This design was run with modified .lib files in place of the original ASAP7 PDK's. Gate delays, capacitances and power were changed (see the excerpt below), so these are not the results of the original ASAP7. The PDK's .lef, .gds and wire RC files are unchanged.

`src/rtl/dmem_arb_pkg.sv`:
```
// Shared definitions for the data-memory arbiter.
//   - arb_state_e : arbiter FSM states
//   - DEF_*       : default widths used as module parameter defaults
//   - NUM_PORTS   : number of requesters sharing the RAM
package dmem_arb_pkg;

  localparam int DEF_DATA_W = 32;
  localparam int DEF_ADDR_W = 32;
  localparam int DEF_RAM_AW = 10;
  localparam int NUM_PORTS  = 2;

  typedef enum logic [1:0] {
    IDLE   = 2'd0,
    ACCESS = 2'd1,
    RESP   = 2'd2
  } arb_state_e;

endpackage

```
`src/rtl/rr_pick2.sv`:
```
// Two-way round-robin picker (purely combinational).
//   req   : request vector, bit i = port i requesting
//   last  : port granted most recently
//   valid : at least one request present
//   sel   : chosen port; on a tie the port that was not granted last wins
module rr_pick2
  import dmem_arb_pkg::*;
(
  input  logic [NUM_PORTS-1:0] req,
  input  logic                 last,
  output logic                 valid,
  output logic                 sel
);

  always_comb begin
    valid = |req;
    // A lone request selects its own port; only a tie consults history.
    sel   = (req == 2'b11) ? ~last : req[1];
  end

endmodule

```
`src/rtl/dmem_arbiter.sv`:
```
// Shares a single-port synchronous RAM between two single-beat requesters.
//   clk, rst            : clock, synchronous active-high reset
//   req/we/addr/wdata N : requester N access (req held until gntN)
//   gntN                : one-cycle pulse, access accepted
//   rvalidN / rdataN    : one-cycle read-data pulse; rdataN holds otherwise
//   ram_addr/ram_wdata/ram_wren : RAM macro side, word addressed
//   ram_rdata           : RAM read data, one cycle after the address
// A write takes IDLE->ACCESS (2 cycles), a read IDLE->ACCESS->RESP (3 cycles).
// All outputs decode from registered state; ram_rdata is forwarded to the
// selected port's rdata during RESP.
module dmem_arbiter
  import dmem_arb_pkg::*;
#(
  parameter int DATA_W = DEF_DATA_W,
  parameter int ADDR_W = DEF_ADDR_W,
  parameter int RAM_AW = DEF_RAM_AW
) (
  input  logic              clk,
  input  logic              rst,

  input  logic              req0,
  input  logic              we0,
  input  logic [ADDR_W-1:0] addr0,
  input  logic [DATA_W-1:0] wdata0,
  output logic              gnt0,
  output logic              rvalid0,
  output logic [DATA_W-1:0] rdata0,

  input  logic              req1,
  input  logic              we1,
  input  logic [ADDR_W-1:0] addr1,
  input  logic [DATA_W-1:0] wdata1,
  output logic              gnt1,
  output logic              rvalid1,
  output logic [DATA_W-1:0] rdata1,

  output logic [RAM_AW-1:0] ram_addr,
  output logic [DATA_W-1:0] ram_wdata,
  output logic              ram_wren,
  input  logic [DATA_W-1:0] ram_rdata
);

  arb_state_e        state, state_nxt;
  logic              last_gnt;
  logic              sel_q;
  logic              we_q;
  logic [RAM_AW-1:0] addr_q;
  logic [DATA_W-1:0] wdata_q;
  logic [DATA_W-1:0] rdata0_q, rdata1_q;

  logic              pick_valid;
  logic              pick_sel;

  // Byte-offset bits and bits above the RAM size are dropped on purpose:
  // misaligned addresses truncate and large addresses wrap.
  logic unused_addr_bits;
  assign unused_addr_bits = ^{addr0[1:0], addr0[ADDR_W-1:RAM_AW+2],
                              addr1[1:0], addr1[ADDR_W-1:RAM_AW+2]};

  rr_pick2 u_pick (
    .req   ({req1, req0}),
    .last  (last_gnt),
    .valid (pick_valid),
    .sel   (pick_sel)
  );

  // State register.
  // NOTE: sequential state uses non-blocking (<=) so every flop samples
  // pre-edge values regardless of statement order.
  always_ff @(posedge clk) begin
    if (rst) state <= IDLE;
    else     state <= state_nxt;
  end

  // Next-state logic.
  // NOTE: the default assignment first keeps always_comb from inferring a
  // latch on any path that does not assign state_nxt.
  always_comb begin
    state_nxt = state;
    unique case (state)
      IDLE:    if (pick_valid) state_nxt = ACCESS;
      ACCESS:  state_nxt = we_q ? IDLE : RESP;
      RESP:    state_nxt = IDLE;
      default: state_nxt = IDLE;
    endcase
  end

  // Access latches: captured once in IDLE and held for the whole access,
  // so requester changes after acceptance have no effect.
  // NOTE: these datapath registers are reset (unlike a RAM array) because
  // ram_addr/ram_wdata must read as zero right after reset.
  always_ff @(posedge clk) begin
    if (rst) begin
      last_gnt <= 1'b1;  // port 0 wins the first tie
      sel_q    <= 1'b0;
      we_q     <= 1'b0;
      addr_q   <= '0;
      wdata_q  <= '0;
    end else if (state == IDLE && pick_valid) begin
      last_gnt <= pick_sel;
      sel_q    <= pick_sel;
      we_q     <= pick_sel ? we1    : we0;
      addr_q   <= pick_sel ? addr1[RAM_AW+1:2] : addr0[RAM_AW+1:2];
      wdata_q  <= pick_sel ? wdata1 : wdata0;
    end
  end

  // Read-data hold registers; only the port that issued the read updates.
  always_ff @(posedge clk) begin
    if (rst) begin
      rdata0_q <= '0;
      rdata1_q <= '0;
    end else begin
      if (rvalid0) rdata0_q <= ram_rdata;
      if (rvalid1) rdata1_q <= ram_rdata;
    end
  end

  // Output decode.
  always_comb begin
    gnt0      = (state == ACCESS) && !sel_q;
    gnt1      = (state == ACCESS) &&  sel_q;
    rvalid0   = (state == RESP)   && !sel_q;
    rvalid1   = (state == RESP)   &&  sel_q;
    ram_wren  = (state == ACCESS) &&  we_q;
    ram_addr  = addr_q;
    ram_wdata = wdata_q;
    rdata0    = rvalid0 ? ram_rdata : rdata0_q;
    rdata1    = rvalid1 ? ram_rdata : rdata1_q;
  end

endmodule

```
`config.mk`:
```
export PLATFORM = asap7
export DESIGN_NAME = dmem_arbiter
export DESIGN_NICKNAME = d
export VERILOG_FILES = /design/src/rtl/dmem_arb_pkg.sv /design/src/rtl/rr_pick2.sv /design/src/rtl/dmem_arbiter.sv
export SDC_FILE = /design/constraint.sdc
export NUM_CORES = 1
export LEC_CHECK = 0
export BUFFER_PORTS_ARGS = -buffer_cell BUFx2_ASAP7_75t_R
export CORE_AREA = 1 1 14.5 14.7
export CORNER = TC
export DETAILED_ROUTE_END_ITERATION = 16
export DIE_AREA = 0 0 15.5 15.7
export PLACE_DENSITY = 0.8
export SLEW_MARGIN = 15
export SYNTH_ARGS = -nofsm -noshare
export SYNTH_HDL_FRONTEND = slang
export SYNTH_SLANG_ARGS = --single-unit
export TC_NLDM_LIB_FILES = /design/modified/asap7sc7p5t_AO_RVT_TT_nldm_211120.lib /design/modified/asap7sc7p5t_INVBUF_RVT_TT_nldm_220122.lib /design/modified/asap7sc7p5t_OA_RVT_TT_nldm_211120.lib /design/modified/asap7sc7p5t_SIMPLE_RVT_TT_nldm_211120.lib /design/modified/asap7sc7p5t_SEQ_RVT_TT_nldm_220123.lib
```
`constraint.sdc`:
```
# times in ps, capacitances in fF
create_clock -name clk -period 280 [get_ports clk]
set_input_delay 14 -clock clk [delete_from_list [all_inputs] [get_ports clk]]
set_output_delay 14 -clock clk [all_outputs]
set_load 2 [all_outputs]
```
`asap7_excerpts/config.mk`:
```
# Some lines of asap7/config.mk
# The design's config.mk overrides what is set with ?=.
export DONT_USE_CELLS          = *x1p*_ASAP7* *xp*_ASAP7*
export DONT_USE_CELLS          += SDF* ICG*
export IO_PLACER_H             ?= M4
export IO_PLACER_V             ?= M5
export MIN_ROUTING_LAYER       ?= M2
export MIN_CLK_ROUTING_LAYER   ?= M4
export MAX_ROUTING_LAYER       ?= M7
```
`asap7_excerpts/tech.lef`:
```
# Some lines of asap7/lef/asap7_tech_1x_201209.lef
LAYER M2
  TYPE ROUTING ;
  DIRECTION HORIZONTAL ;
  WIDTH 0.018 ;
  PITCH 0.045 0.036 ;
END M2
LAYER M3
  TYPE ROUTING ;
  DIRECTION VERTICAL ;
  PITCH 0.036 ;
  WIDTH 0.018 ;
END M3
LAYER M4
  TYPE ROUTING ;
  DIRECTION HORIZONTAL ;
  PITCH 0.048 ;
  WIDTH 0.024 ;
END M4
LAYER M5
  TYPE ROUTING ;
  DIRECTION VERTICAL ;
  PITCH 0.048 ;
  WIDTH 0.024 ;
END M5
LAYER M6
  TYPE ROUTING ;
  DIRECTION HORIZONTAL ;
  PITCH 0.064 ;
  WIDTH 0.032 ;
END M6
LAYER M7
  TYPE ROUTING ;
  DIRECTION VERTICAL ;
  PITCH 0.064 ;
  WIDTH 0.032 ;
  TYPE ROUTING ;
  DIRECTION VERTICAL ;
END M7
# Some lines of asap7/lef/asap7sc7p5t_28_R_1x_220121a.lef
SITE asap7sc7p5t
  CLASS CORE ;
  SIZE 0.054 BY 0.270 ;
END asap7sc7p5t
```
`asap7_excerpts/setRC.tcl`:
```
# Some lines of asap7/setRC.tcl
# Resistance in kohm and capacitance in fF, per um of wire. Final timing uses extracted values instead.
set_layer_rc -layer M2 -resistance 4.62311E-02 -capacitance 1.84542E-01
set_layer_rc -layer M3 -resistance 3.63251E-02 -capacitance 1.53955E-01
set_layer_rc -layer M4 -resistance 2.03083E-02 -capacitance 1.89434E-01
set_layer_rc -layer M5 -resistance 1.93005E-02 -capacitance 1.71593E-01
set_layer_rc -layer M6 -resistance 1.18619E-02 -capacitance 1.76146E-01
set_layer_rc -layer M7 -resistance 1.25311E-02 -capacitance 1.47030E-01
set_wire_rc -signal -resistance 3.23151E-02 -capacitance 1.73323E-01
set_wire_rc -clock -resistance 5.13971E-02 -capacitance 1.44549E-01
```
`asap7_excerpts/modified/cells.lib`:
```
/* modified .lib (not the original values) */
/* An excerpt, not the whole library; the values are the modified ones that the flow read. Cells:
   for some kinds of gate, the type with the most instances after synthesis (run 1). Some cells of
   the worst setup path after layout (run 1) are included. Some of that path's arcs have their delay
   table, with only the index points near the path's slews and loads. Further tables are examples,
   with their first few index points only. All files have the units and conditions of the first.
   Other cells, attributes and tables are omitted. */
/* /design/modified/asap7sc7p5t_AO_RVT_TT_nldm_211120.lib (modified) */
library (asap7sc7p5t_AO_RVT_TT_nldm_211120) {
  delay_model : table_lookup;
  capacitive_load_unit (1,ff);
  leakage_power_unit : "1pW";
  time_unit : "1ps";
  voltage_unit : "1V";
  nom_voltage : 0.7;
  lu_table_template (delay_template_7x7_x1) {
    variable_1 : input_net_transition;
    variable_2 : total_output_net_capacitance;
  }
  cell (AO21x1_ASAP7_75t_R) {
    area : 0.08748;
    leakage_power () {
      value : 107.986;
    }
    pin (Y) {
      direction : output;
      function : "(A1 * A2) + (B)";
      timing () {
        related_pin : "A1";
        timing_sense : positive_unate;
        timing_type : combinational;
        cell_rise (delay_template_7x7_x1) {
          index_1 ("5, 10");
          index_2 ("0.72, 1.44");
          values ( \
            "17.3334, 20.7354", \
            "18.4851, 21.8855" \
          );
        }
      }
    }
    pin (A1) {
      direction : input;
      capacitance : 0.4337;
      rise_capacitance : 0.4337;
      fall_capacitance : 0.427034;
    }
    pin (A2) {
      direction : input;
      capacitance : 0.444616;
      rise_capacitance : 0.444616;
      fall_capacitance : 0.444296;
    }
    pin (B) {
      direction : input;
      capacitance : 0.445175;
      rise_capacitance : 0.440318;
      fall_capacitance : 0.445175;
    }
  }
}
/* /design/modified/asap7sc7p5t_INVBUF_RVT_TT_nldm_220122.lib (modified) */
library (asap7sc7p5t_INVBUF_RVT_TT_nldm_211120) {
  lu_table_template (delay_template_7x7_x1) {
    variable_1 : input_net_transition;
    variable_2 : total_output_net_capacitance;
  }
  cell (BUFx12f_ASAP7_75t_R) {
    area : 0.26244;
    pin (Y) {
      direction : output;
      function : "A";
      timing () {
        related_pin : "A";
        timing_sense : positive_unate;
        timing_type : combinational;
        cell_fall (delay_template_7x7_x1) {
          index_1 ("20, 40");
          index_2 ("11.52, 23.04");
          values ( \
            "30.2157, 35.167", \
            "37.8314, 42.9195" \
          );
        }
      }
    }
    pin (A) {
      direction : input;
      capacitance : 1.59316;
      rise_capacitance : 1.59316;
      fall_capacitance : 1.59216;
    }
  }
  cell (BUFx2_ASAP7_75t_R) {
    area : 0.0729;
    leakage_power () {
      value : 84.5841;
    }
    pin (Y) {
      direction : output;
      function : "A";
      timing () {
        related_pin : "A";
        timing_sense : positive_unate;
        timing_type : combinational;
        cell_fall (delay_template_7x7_x1) {
          index_1 ("5, 10, 20");
          index_2 ("1.44, 2.88");
          values ( \
            "23.2709, 27.1123", \
            "25.3944, 29.2631", \
            "30.0312, 33.7921" \
          );
        }
      }
    }
    pin (A) {
      direction : input;
      capacitance : 0.36331;
      rise_capacitance : 0.36331;
      fall_capacitance : 0.363276;
    }
  }
  cell (INVx1_ASAP7_75t_R) {
    area : 0.04374;
    leakage_power () {
      value : 40.927;
    }
    pin (Y) {
      direction : output;
      function : "!A";
      timing () {
        related_pin : "A";
        timing_sense : negative_unate;
        timing_type : combinational;
        cell_rise (delay_template_7x7_x1) {
          index_1 ("5, 10");
          index_2 ("0.72, 1.44");
          values ( \
            "5.18036, 7.38094", \
            "6.52452, 8.71193" \
          );
        }
      }
    }
    pin (A) {
      direction : input;
      capacitance : 0.533138;
      rise_capacitance : 0.533138;
      fall_capacitance : 0.532896;
    }
  }
}
/* /design/modified/asap7sc7p5t_OA_RVT_TT_nldm_211120.lib (modified) */
library (asap7sc7p5t_OA_RVT_TT_nldm_211120) {
  lu_table_template (delay_template_7x7_x1) {
    variable_1 : input_net_transition;
    variable_2 : total_output_net_capacitance;
  }
  power_lut_template (power_template_7x7_x1) {
    variable_1 : input_transition_time;
    variable_2 : total_output_net_capacitance;
  }
  cell (OA21x2_ASAP7_75t_R) {
    area : 0.10206;
    leakage_power () {
      value : 115.584;
    }
    pin (Y) {
      direction : output;
      function : "(A1 * B) + (A2 * B)";
      timing () {
        related_pin : "A1";
        timing_sense : positive_unate;
        timing_type : combinational;
        cell_rise (delay_template_7x7_x1) {
          index_1 ("5, 10");
          index_2 ("1.44, 2.88");
          values ( \
            "16.6176, 19.523", \
            "17.8158, 20.7193" \
          );
        }
      }
      internal_power () {
        related_pin : "B";
        when : "(!A1 * A2)";
        rise_power (power_template_7x7_x1) {
          index_1 ("5, 10, 20");
          index_2 ("1.44, 2.88, 5.76");
          values ( \
            "0.152752, 0.160134, 0.167623", \
            "0.149496, 0.156655, 0.164336", \
            "0.145816, 0.14913, 0.157472" \
          );
        }
      }
    }
    pin (A1) {
      direction : input;
      capacitance : 0.454841;
      rise_capacitance : 0.448659;
      fall_capacitance : 0.454841;
    }
    pin (A2) {
      direction : input;
      capacitance : 0.479611;
      rise_capacitance : 0.478818;
      fall_capacitance : 0.479611;
    }
    pin (B) {
      direction : input;
      capacitance : 0.469576;
      rise_capacitance : 0.469576;
      fall_capacitance : 0.463391;
    }
  }
}
/* /design/modified/asap7sc7p5t_SIMPLE_RVT_TT_nldm_211120.lib (modified) */
library (asap7sc7p5t_SIMPLE_RVT_TT_nldm_211120) {
  lu_table_template (delay_template_7x7_x1) {
    variable_1 : input_net_transition;
    variable_2 : total_output_net_capacitance;
  }
  power_lut_template (power_template_7x7_x1) {
    variable_1 : input_transition_time;
    variable_2 : total_output_net_capacitance;
  }
  cell (AND2x2_ASAP7_75t_R) {
    area : 0.08748;
    leakage_power () {
      value : 182.739;
    }
    pin (Y) {
      direction : output;
      function : "(A * B)";
      timing () {
        related_pin : "B";
        timing_sense : positive_unate;
        timing_type : combinational;
        cell_fall (delay_template_7x7_x1) {
          index_1 ("20, 40");
          index_2 ("1.44, 2.88, 5.76");
          values ( \
            "32.4154, 36.527, 43.5888", \
            "41.0074, 45.2616, 52.3016" \
          );
        }
      }
      internal_power () {
        related_pin : "B";
        rise_power (power_template_7x7_x1) {
          index_1 ("5, 10");
          index_2 ("1.44, 2.88");
          values ( \
            "0.224124, 0.234271", \
            "0.219795, 0.22983" \
          );
        }
      }
    }
    pin (A) {
      direction : input;
      capacitance : 0.449493;
      rise_capacitance : 0.449493;
      fall_capacitance : 0.437196;
    }
    pin (B) {
      direction : input;
      capacitance : 0.489479;
      rise_capacitance : 0.489203;
      fall_capacitance : 0.489479;
    }
  }
  cell (AND3x4_ASAP7_75t_R) {
    area : 0.20412;
    pin (Y) {
      direction : output;
      function : "(A * B * C)";
      timing () {
        related_pin : "B";
        timing_sense : positive_unate;
        timing_type : combinational;
        cell_fall (delay_template_7x7_x1) {
          index_1 ("20, 40, 80");
          index_2 ("11.52, 23.04");
          values ( \
            "53.3803, 66.7927", \
            "62.9013, 76.2649", \
            "79.3114, 92.8859" \
          );
        }
      }
    }
    pin (A) {
      direction : input;
      capacitance : 0.925267;
      rise_capacitance : 0.92395;
      fall_capacitance : 0.925267;
    }
    pin (B) {
      direction : input;
      capacitance : 0.886144;
      rise_capacitance : 0.886144;
      fall_capacitance : 0.852226;
    }
    pin (C) {
      direction : input;
      capacitance : 0.915856;
      rise_capacitance : 0.915856;
      fall_capacitance : 0.880953;
    }
  }
  cell (NAND2x1_ASAP7_75t_R) {
    area : 0.08748;
    leakage_power () {
      value : 64.7772;
    }
    pin (Y) {
      direction : output;
      function : "(!A) + (!B)";
      timing () {
        related_pin : "A";
        timing_sense : negative_unate;
        timing_type : combinational;
        cell_rise (delay_template_7x7_x1) {
          index_1 ("5, 10");
          index_2 ("0.72, 1.44");
          values ( \
            "12.8676, 16.5432", \
            "14.9947, 18.791" \
          );
        }
      }
    }
    pin (A) {
      direction : input;
      capacitance : 0.772343;
      rise_capacitance : 0.772343;
      fall_capacitance : 0.744097;
    }
    pin (B) {
      direction : input;
      capacitance : 0.772458;
      rise_capacitance : 0.771298;
      fall_capacitance : 0.772458;
    }
  }
  cell (NOR2x1_ASAP7_75t_R) {
    area : 0.08748;
    leakage_power () {
      value : 82.8834;
    }
    pin (Y) {
      direction : output;
      function : "(!A * !B)";
      timing () {
        related_pin : "A";
        timing_sense : negative_unate;
        timing_type : combinational;
        cell_rise (delay_template_7x7_x1) {
          index_1 ("5, 10, 20");
          index_2 ("0.72, 1.44");
          values ( \
            "13.5794, 17.6844", \
            "15.7793, 19.9168", \
            "19.2723, 23.8761" \
          );
        }
      }
    }
    pin (A) {
      direction : input;
      capacitance : 0.871183;
      rise_capacitance : 0.838456;
      fall_capacitance : 0.871183;
    }
    pin (B) {
      direction : input;
      capacitance : 0.884947;
      rise_capacitance : 0.884947;
      fall_capacitance : 0.882798;
    }
  }
  cell (OR2x2_ASAP7_75t_R) {
    area : 0.08748;
    leakage_power () {
      value : 103.628;
    }
    pin (Y) {
      direction : output;
      function : "(A) + (B)";
      timing () {
        related_pin : "B";
        timing_sense : positive_unate;
        timing_type : combinational;
        cell_fall (delay_template_7x7_x1) {
          index_1 ("10, 20");
          index_2 ("1.44, 2.88, 5.76");
          values ( \
            "23.1348, 26.4216, 31.8882", \
            "26.2288, 29.5163, 34.9875" \
          );
        }
      }
    }
    pin (A) {
      direction : input;
      capacitance : 0.364836;
      rise_capacitance : 0.35673;
      fall_capacitance : 0.364836;
    }
    pin (B) {
      direction : input;
      capacitance : 0.37495;
      rise_capacitance : 0.37495;
      fall_capacitance : 0.374082;
    }
  }
}
/* /design/modified/asap7sc7p5t_SEQ_RVT_TT_nldm_220123.lib (modified) */
library (asap7sc7p5t_SEQ_RVT_TT_nldm_220123) {
  lu_table_template (delay_template_7x7) {
    variable_1 : input_net_transition;
    variable_2 : total_output_net_capacitance;
  }
  power_lut_template (passive_power_template_7x1) {
    variable_1 : input_transition_time;
  }
  cell (DFFHQNx1_ASAP7_75t_R) {
    area : 0.2916;
    leakage_power () {
      value : 250.413;
    }
    pin (QN) {
      direction : output;
      function : "IQN";
      timing () {
        related_pin : "CLK";
        timing_sense : non_unate;
        timing_type : rising_edge;
        cell_fall (delay_template_7x7) {
          index_1 ("10, 20, 40");
          index_2 ("1.44, 2.88, 5.76");
          values ( \
            "55.5085, 64.3241, 77.4964", \
            "58.9778, 67.7916, 80.9671", \
            "64.945, 73.757, 86.9348" \
          );
        }
      }
    }
    pin (CLK) {
      direction : input;
      capacitance : 0.332315;
      rise_capacitance : 0.332127;
      fall_capacitance : 0.332315;
      internal_power () {
        when : "(!D * !QN)";
        fall_power (passive_power_template_7x1) {
          index_1 ("5, 10, 20");
          values ( \
            "0.786157, 0.781455, 0.773373" \
          );
        }
      }
    }
    pin (D) {
      direction : input;
      capacitance : 0.391175;
      rise_capacitance : 0.391175;
      fall_capacitance : 0.388994;
    }
    ff (IQN,IQNN) {
      clocked_on : "CLK";
      next_state : "!D";
    }
  }
}
```
(results with the modified .lib)
### The excerpt's cells in the synthesized netlist (run 1)

Instances and area:

| library cell | count | area (um^2) |
|---|---|---|
| DFFHQNx1 | 111 | 32.368 |
| AND2x2 | 108 | 9.448 |
| BUFx2 | 77 | 5.613 |
| OA21x2 | 65 | 6.634 |
| OR2x2 | 64 | 5.599 |
| NOR2x1 | 53 | 4.636 |
| INVx1 | 47 | 2.056 |
| AO21x1 | 43 | 3.762 |
| NAND2x1 | 43 | 3.762 |
| BUFx12f | 12 | 3.149 |
| other types (14) | 131 | 14.536 |
| all cells | 754 | 91.562 |

### Cell delays on the worst setup path of the routed design (run 1)

With extracted wires. A load is pins plus wire; the timer also models wire resistance, so a delay can differ from the table's value at that load.

| start of the path | value |
|---|---|
| path kind | reg2out |
| launch clock arrival | 79.7 ps |

Arcs:

| library cell | timing arc | edge in and out | input wire delay (ps) | slew at the input (ps) | fanout | output load (fF) | arc delay (ps) |
|---|---|---|---|---|---|---|---|
| DFFHQNx1 | CLK -> QN | rise -> fall | 0.0 | 35.2 | 3 | 2.68 | 71.0 |
| AND3x4 | B -> Y | fall -> fall | 0.2 | 36.0 | 7 | 11.78 | 60.3 |
| BUFx12f | A -> Y | fall -> fall | 1.7 | 37.8 | 16 | 14.68 | 37.1 |
| AND2x2 | B -> Y | fall -> fall | 3.3 | 22.8 | 2 | 0.96 | 32.2 |
| OR2x2 | B -> Y | fall -> fall | 0.1 | 11.1 | 1 | 0.50 | 21.3 |
| BUFx2 | A -> Y | fall -> fall | 0.0 | 7.7 | 1 | 2.45 | 26.9 |

| at the end point | value |
|---|---|
| arrival | 334.2 ps |
| data required time | 266.0 ps |
| setup slack | -68.2 ps |

(results with the modified .lib)
==> results.json, run 1 <==
{
  "status": "finished, violations left",
  "violations": "negative setup slack",
  "start_util_pct": 50.4,
  "final_cells": 1215,
  "power_switching_mw": 0.280,
  "timing.final.crit_share_pct": 124,
  "grt_pass1_wl_um": 3350,
  "remaining_drc_errors": 0,
  "fin_util_pct": 67.1,
  "root_buffer": "BUFx4",
  "rsz0062_at_grt": "true",
  "die_h_um": 15.7,
  "setup_viol": 66,
  "min_period_ps": 348,
  "htree_levels": 3,
  "syn_area_per_cell_um2": 0.121,
  "drive_gt1_share_pct": 72.9,
  "finalWorstSetupSlack_ps": -68.2,
  "layout_commonest_cell": "BUFx2",
  "crit_chain": "AND3x4, BUFx12f, AND2x2, OR2x2, BUFx2",
  "synth_fp_nets": 920,
  "final_net_count": 1276,
  "power_density_nw_per_um2": 11500,
  "vias_per_cell": 6.12,
  "cp_slowest_stage_delay_ps": 71,
  "switching_share_pct": 20.0,
  "core_area_um2": 182,
  "syn_area_um2": 91.6,
  "hold_slack_ps": 7.08,
  "dieArea_um2": 243,
  "seqCellArea_um2": 32.4,
  "ys_warn_count": 1,
  "critPathKind": "reg -> out",
  "synth_cell_types": 24,
  "hpwlAfterDp_um": 1270,
  "cp.required_ps": 266,
  "num_rows": 50,
  "critPathBufInv": 2,
  "cts.clk_slew.worst_paths_ps": 35,
  "slowest_stage": "DFFHQNx1",
  "multiInputGateArea_um2": 43.0,
  "io_pins": 277,
  "ys_ff_latch": 111,
  "cp_top_family": "simple AND/OR/NAND/NOR gates",
  "num_antenna_cells": 0,
  "first_pass_iters": 4,
  "grt_max_degree": 49,
  "p_comb_share_pct": 28.5,
  "grt_pass1_vias": 7034,
  "path_max_fanout": 16,
  "drt-total-wl_um": 2300,
  "pwr-share-seq_pct": 50.9,
  "clk_latency_ps": 80,
  "place_congestion": 0.558,
  "drt_iter0_markers": 152,
  "grt.total_usage_pct": 10.6,
  "cts_tree": "done",
  "worst_slew_pin_slew_ps": 113,
  "n_fill_cell": 802,
  "post-place-ws_ps": 10.7,
  "async_flop_share_pct": 0,
  "synth_top_flop_cell": "DFFHQNx1",
  "dpl_cell_area_um2": 98.5,
  "cp.arrival_ps": 334,
  "dp.cells": 950,
  "p_leak_nw": 107,
  "cap_violations": 0,
  "power.total_mw": 1.40,
  "peakVddDrop_mv": 4.64,
  "max_slew_margin_pct": 64.8,
  "yosysSeqAreaShare_pct": 35.4,
  "netlist_instances": 754,
  "final_cell_area_um2": 122,
  "io_buffers": 232,
  "p_int_mw": 1.12,
  "skew_ps": 5.21,
  "startpoint_type": "register",
  "hold_path.class": "in -> reg",
  "clock_path_buffers": 2,
  "numCtsBuffers": 9,
  "clkPwrFrac_pct": 20.6,
  "drt-wirelength-per-cell_um": 1.89,
  "ant_nets": 0,
  "slew_violations": 0,
  "final_cell_mix": "BUFx2, DFFHQNx1, AND2x2",
  "timing_hold_violations_final": 0,
  "end_kind": "primary output",
  "die_w_um": 15.5,
  "syn2layout_area_growth_pct": 33.0,
  "tns_ps": -3807,
  "fmax_mhz": 2870,
  "vias": 7441,
  "gr-total-overflow": 0,
  "numClockSinks": 111
}
cells in the mapped netlist (13+ instances only):
| library cell | count | area, um^2 |
|---|---|---|
| DFFHQNx1 | 111 | 32.4 |
| AND2x2 | 108 | 9.45 |
| BUFx2 | 77 | 5.61 |
| OA21x2 | 65 | 6.63 |
| OR2x2 | 64 | 5.60 |
| NOR2x1 | 53 | 4.64 |
| INVx1 | 47 | 2.06 |
| AO21x1 | 43 | 3.76 |
| BUFx3 | 43 | 3.76 |
| NAND2x1 | 43 | 3.76 |
| OA211x2 | 43 | 5.02 |
| BUFx6f | 13 | 1.90 |
cells by family after synthesis:
| logic type | after synthesis | share of synthesized area, % |
|---|---|---|
| and+or+nand+nor | 289 | 28.5 |
| buffers and inverters | 199 | 18.8 |
| DFF | 111 | 35.4 |
| AOI/OAI and AO/OA | 155 | 17.3 |
tightest hold or removal path, stage by stage:
cell	delay, ps
BUFx2	19
AND2x2	26
OA211x2	24
BUFx2	22
power by group through the flow:
stage	Clock, mW	Sequential [mW]	Combinational (mW)
floorplan	0	0.739	0.249
global placement	0	0.741	0.289
detailed placement	0	0.741	0.290
CTS	0.292	0.713	0.368
global route	0.303	0.715	0.413
finish	0.289	0.714	0.400
per-layer routing:
metal  wire, um  global-route usage (%)
M2          783                    21.4
M3         1100                    20.7
M4          317                    6.51
M5          104                    3.06
M6            0                       0
M7            0                       0
registers in the layout, summed over array words and instances (netlist names):
register   cells
sel_q          1
we_q           1
ram_addr      10
ram_wdata     32
rdata1_q      32
last_gnt       1
rdata0_q      32
state          2
path summary, 6_finish.rpt:
path | start | to | slack (ps) | cells after the start
worst max-delay path | state[0]$_SDFFE_PP0P_ | rdata0[5] | -68 | 5
worst min-delay path | wdata0[22] | ram_wdata[22]$_SDFFE_PP0P_ | 7 | 4
worst max register to register | state[0]$_SDFFE_PP0P_ | ram_wdata[9]$_SDFFE_PP0P_ | 6 | 6
worst min register to register | we_q$_SDFFE_PP0P_ | state[1]$_SDFFE_PP0P_ | 68 | 1
timing repair:
item | 4_1_cts | 5_1_grt
setup buffers | 0 | 0
resized for setup | 49 | 29
hold buffers | 196 | 47
pin swaps | 2 | 0
cloned | 4 | 2
hold endpoints to repair | 111 | 30
setup endpoints to repair | 66 | 69
cell type report:
cell class	instances	area share (%)
tap	100	2.39
sequential	111	26.6
inverter	48	1.76
clock buffer	10	1.11
clock inverter	6	0.431
multi-input combinational	444	35.3
timing repair buffer	496	32.4
Note: power is estimated with default switching activity, not from simulation.
==> run 2, diff against run 1 <==
Settings changed: PLACE_DENSITY 0.8 to 0.86, RECOVER_POWER from default to 100.
Clock period 280 ps to 370 ps, I/O delays scaled along.
(results with the modified .lib)
==> run 2 against run 1 <==
Against the previous run:
- the flow now finishes without violations
- combinational power fell by 32%
- clock-buffer cell count rose by 4
- sequential cell count did not move
- critical path depth rose by 1
- non-clock buffer count fell by 96
- final cell count fell by 7.9%
- routed wire length fell by 14%
- via count fell by 8.3%
- global-route usage fell by 0.91 points
- first-iteration DRC count fell by 18%
- critical path type unchanged
- largest cell class unchanged
==> results.json, run 2 (synthesis results as in run 1) <==
{
  "status": "complete, no violations",
  "slowest_stage": "DFFHQNx1",
  "reg2reg_from": "state[0]$_SDFFE_PP0P_",
  "finalWorstSetupSlack_ps": 13.1,
  "power_density_nw_per_um2": 9190,
  "numClockSinks": 111,
  "cp.required_ps": 352,
  "rsz0062_at_grt": "true",
  "grt_pass1_wl_um": 3090,
  "switching_share_pct": 18.5,
  "hold_slack_ps": 4.95,
  "path_max_fanout": 19,
  "cp.arrival_ps": 338,
  "start_util_pct": 50.4,
  "cp.depth": 6,
  "numCtsBuffers": 9,
  "power.total_mw": 1.03,
  "critPathLaunch": "state[1]$_SDFFE_PP0P_",
  "drt-total-wl_um": 1970,
  "io_buffers": 232,
  "num_antenna_cells": 0,
  "die_w_um": 15.5,
  "pwr-share-seq_pct": 52.3,
  "cts_tree": "done",
  "clk_latency_ps": 79,
  "drive_gt1_share_pct": 70.0,
  "drt-wirelength-per-cell_um": 1.76,
  "dieArea_um2": 243,
  "cap_violations": 0,
  "crit_chain": "INVx2, AND3x2, BUFx12f, AND2x4, OR2x2, BUFx2",
  "root_buffer": "BUFx4",
  "setup_viol": 0,
  "power_switching_mw": 0.191,
  "gr-total-overflow": 0,
  "cts.clk_slew.worst_paths_ps": 33,
  "final_net_count": 1180,
  "vias_per_cell": 6.10,
  "cp_slowest_stage_delay_ps": 66,
  "worstHoldStart": "ram_rdata[13]",
  "p_leak_nw": 98.1,
  "fin_util_pct": 61.9,
  "dr_wl_m3_um": 869,
  "critPathKind": "reg -> out",
  "grt_pass1_vias": 6655,
  "clkPwrFrac_pct": 21.3,
  "max_slew_margin_pct": 55.2,
  "skew_ps": 5.51,
  "seqCellArea_um2": 32.4,
  "vias": 6824,
  "slew_violations": 0,
  "final_cell_mix": "BUFx2, DFFHQNx1, AND2x2",
  "grt.total_usage_pct": 9.64,
  "rrSetupSlack_ps": 50,
  "min_period_ps": 357,
  "post-place-ws_ps": 49.5,
  "fmax_mhz": 2800,
  "place_congestion": 0.563,
  "critPathBufInv": 3,
  "multiInputGateArea_um2": 42.4,
  "cp_top_family": "simple AND/OR/NAND/NOR gates",
  "core_area_um2": 182,
  "hold_path.class": "in -> reg",
  "reg2reg_to": "ram_addr[1]$_SDFFE_PP0P_",
  "grt_max_degree": 49,
  "first_pass_iters": 3,
  "drt_iter0_markers": 124,
  "end_kind": "primary output",
  "num_rows": 50,
  "clock_path_buffers": 2,
  "crit_path_end": "rdata0[27]",
  "reg2reg_depth": 7,
  "worst_slew_pin_slew_ps": 143,
  "syn2layout_area_growth_pct": 22.7,
  "remaining_drc_errors": 0,
  "m4_length_um": 304,
  "drt-m2-wl_um": 702,
  "htree_levels": 3,
  "timing_hold_violations_final": 0,
  "n_fill_cell": 834,
  "ant_nets": 0,
  "hpwlAfterDp_um": 1290,
  "layout_commonest_cell": "BUFx2",
  "io_pins": 277,
  "p_comb_share_pct": 26.4,
  "p_int_mw": 0.842,
  "peakVddDrop_mv": 4.15,
  "die_h_um": 15.7,
  "startpoint_type": "register",
  "timing.final.crit_share_pct": 96.5
}
==> run 2: area by class of cell <==
| type | count | area share, % |
|---|---|---|
| multi-input cells | 444 | 37.7 |
| clock inverters | 2 | 0.117 |
| clock buffers | 14 | 1.51 |
| repair buffers | 400 | 27.4 |
| flip-flops and latches | 111 | 28.8 |
| well taps | 100 | 2.60 |
| inverters | 48 | 1.90 |
==> run 2: worst min path at each step <==
stage | cells past startpoint | slack (ps) | end
3_3_place_gp | 2 | 47 | state[0]$_SDFFE_PP0P_
6_report | 4 | 5 | rdata0_q[13]$_SDFF_PP0_
3_5_place_dp | 2 | 49 | state[0]$_SDFFE_PP0P_
5_1_grt | 4 | 0.09 | rdata0_q[18]$_SDFF_PP0_
4_1_cts | 4 | 0.7 | rdata1_q[8]$_SDFF_PP0_
2_1_floorplan | 1 | 18 | state[0]$_SDFFE_PP0P_
==> run 2: routing by layer <==
metal	vias up	global-route usage, %
M7	-	0
M6	0	0
M5	2	2.99
M4	113	6.38
M3	514	17.7
M2	3400	20.4
M1	2795	-
==> run 2: worst min-delay path, stage by stage <==
cell and delay (ps):
BUFx2 18, BUFx2 23, AND2x2 26, OA21x2 18
==> run 2: metrics by stage <==
stage	std cells	area (um^2)	setup TNS (ps)
after floorplan	754	91.6	0
after global placement	947	98.0	0
after detailed placement	947	98.0	0
after CTS	1105	111	0
after global routing	1119	112	-2.21
final	1119	112	0
==> run 2: what timing repair did <==
item                                   in CTS  in global routing
setup endpoints to repair                  46                 23
cloned                                      0                  1
hold buffers                              139                 13
endpoints found under the hold margin     109                 21
pin swaps                                   1                  0
setup buffers                               3                  0
resized for setup                           2                 10
==> run 2: power groups by stage <==
stage / Sequential, mW / Combinational [mW] / Clock (mW)
2_1_floorplan: 0.560 / 0.188 / 0
3_3_place_gp: 0.561 / 0.213 / 0
3_5_place_dp: 0.561 / 0.215 / 0
4_1_cts: 0.540 / 0.264 / 0.223
5_1_grt: 0.541 / 0.283 / 0.232
6_report: 0.540 / 0.272 / 0.220
==> run 3, diff against run 2 <==
Settings changed: SETUP_SLACK_MARGIN from default to 50.0.
(results with the modified .lib)
==> run 3 against run 2 <==
Against the previous run:
- sequential share of layout area shrank 0.22 points
- register-to-register slack lost 25 ps
- clock skew shrank 0.53 ps
==> results.json, run 3 (synthesis results as in run 1) <==
{
  "final_net_count": 1190,
  "startpoint_type": "register",
  "timing_hold_violations_final": 0,
  "tns_ps": 0,
  "grt.total_usage_pct": 9.90,
  "p_int_mw": 0.839,
  "fmax_mhz": 2850,
  "vias_per_cell": 6.10,
  "cap_violations": 0,
  "clkPwrFrac_pct": 21.3,
  "htree_levels": 3,
  "remaining_drc_errors": 0,
  "path_max_fanout": 7,
  "dp.cells": 947,
  "cts.clk_slew.worst_paths_ps": 32,
  "vias": 6887,
  "worst_slew_pin_slew_ps": 118,
  "crit_top_cell": "BUFx2",
  "clk_latency_ps": 78,
  "grt_max_degree": 49,
  "hold_path.class": "in -> reg",
  "drt-wirelength-per-cell_um": 1.80,
  "grt_pass1_vias": 6795,
  "end_kind": "primary output",
  "grt_pass1_wl_um": 3150,
  "final_cell_mix": "BUFx2, DFFHQNx1, AND2x2",
  "layout_commonest_cell": "BUFx2",
  "skew_ps": 4.99,
  "gr-total-overflow": 0,
  "ant_nets": 0,
  "drt-m2-wl_um": 708,
  "io_pins": 277,
  "hpwlAfterDp_um": 1290,
  "pwr-share-seq_pct": 52.4,
  "setup_viol": 0,
  "first_pass_iters": 4,
  "cp.required_ps": 352,
  "drt_iter0_markers": 156,
  "clock_path_buffers": 2,
  "die_h_um": 15.7,
  "numClockSinks": 111,
  "num_rows": 50,
  "peakVddDrop_mv": 3.91,
  "die_w_um": 15.5,
  "dr_wl_m3_um": 921,
  "drt-total-wl_um": 2040,
  "cp_slowest_stage_delay_ps": 67,
  "cts_tree": "done",
  "syn2layout_area_growth_pct": 23.6,
  "power_switching_mw": 0.192,
  "start_util_pct": 50.4,
  "power.total_mw": 1.03,
  "critPathKind": "reg -> out",
  "slowest_stage": "DFFHQNx1",
  "dieArea_um2": 243,
  "core_area_um2": 182,
  "m4_length_um": 318,
  "power_density_nw_per_um2": 9100,
  "io_buffers": 232,
  "drive_gt1_share_pct": 70.1,
  "num_antenna_cells": 0,
  "final_cells": 1129,
  "timing.final.crit_share_pct": 95.0,
  "min_period_ps": 351,
  "numCtsBuffers": 9,
  "switching_share_pct": 18.6,
  "crit_chain": "INVx2, AND3x4, BUFx2, AND2x2, OR2x2, BUFx2",
  "cp.arrival_ps": 333,
  "slew_violations": 0,
  "place_congestion": 0.563,
  "rsz0062_at_grt": "true",
  "max_slew_margin_pct": 63.1,
  "p_comb_share_pct": 26.3,
  "status": "complete, no violations",
  "root_buffer": "BUFx4",
  "p_leak_nw": 98.6
}
==> run 3: worst max-delay path, delay by kind of cell (launching register included) <==
family / cells / cell delay, ps
buf+inv: 3 / 79
flops: 1 / 67
simple gates: 3 / 104
==> run 3: timing repair <==
item,in CTS,in global routing
endpoints found under the setup margin,66,84
cloned,2,3
gates resized for setup,12,8
hold endpoints to repair,109,27
hold buffers,139,19
pin swaps,2,0
setup buffers,3,0
==> run 3: power by group through the flow <==
stage | Clock [mW] | Sequential, mW | Combinational [mW]
floorplan | 0 | 0.560 | 0.188
global placement | 0 | 0.561 | 0.213
detailed placement | 0 | 0.561 | 0.215
CTS | 0.223 | 0.540 | 0.263
global route | 0.231 | 0.541 | 0.281
finish | 0.220 | 0.540 | 0.271
==> run 3: area by class of cell <==
class	instances	area, um^2
timing repair buffer	409	31.7
tap	100	2.92
sequential	111	32.4
inverter	48	2.13
clock buffer	14	1.69
clock inverter	2	0.131
multi-input combinational	445	42.2
fill	818	68.3
==> run 3: stage by stage <==
| step | hold slack, ps | util [%] | instance area (um^2) | setup slack, ps |
|---|---|---|---|---|
| after global routing | -0.162 | 62.4 | 113 | 4.39 |
| after CTS | 0.0789 | 61.5 | 112 | 21.0 |
| after detailed placement | 49.3 | 54.0 | 98.0 | 49.5 |
| after floorplan | 17.8 | - | 91.6 | 110 |
| final | 4.71 | 62.4 | 113 | 18.7 |
| after global placement | 46.9 | 54.0 | 98.0 | 51.6 |
==> run 3: worst paths after layout <==
path,from,endpoint,slack (ps),cells past startpoint
worst max-delay path,state[1]$_SDFFE_PP0P_,rdata0[17],19,6
worst min register to register,we_q$_SDFFE_PP0P_,state[1]$_SDFFE_PP0P_,68,1
worst max register to register,state[0]$_SDFFE_PP0P_,ram_wdata[16]$_SDFFE_PP0P_,26,7
worst min-delay path,ram_rdata[13],rdata0_q[13]$_SDFF_PP0_,5,4
==> run 3: layer usage <==
layer	GRT usage, %	up-vias
M1	-	2817
M2	20.2	3466
M3	18.9	497
M4	6.75	105
M5	2.82	2
M6	0	0
M7	0	-
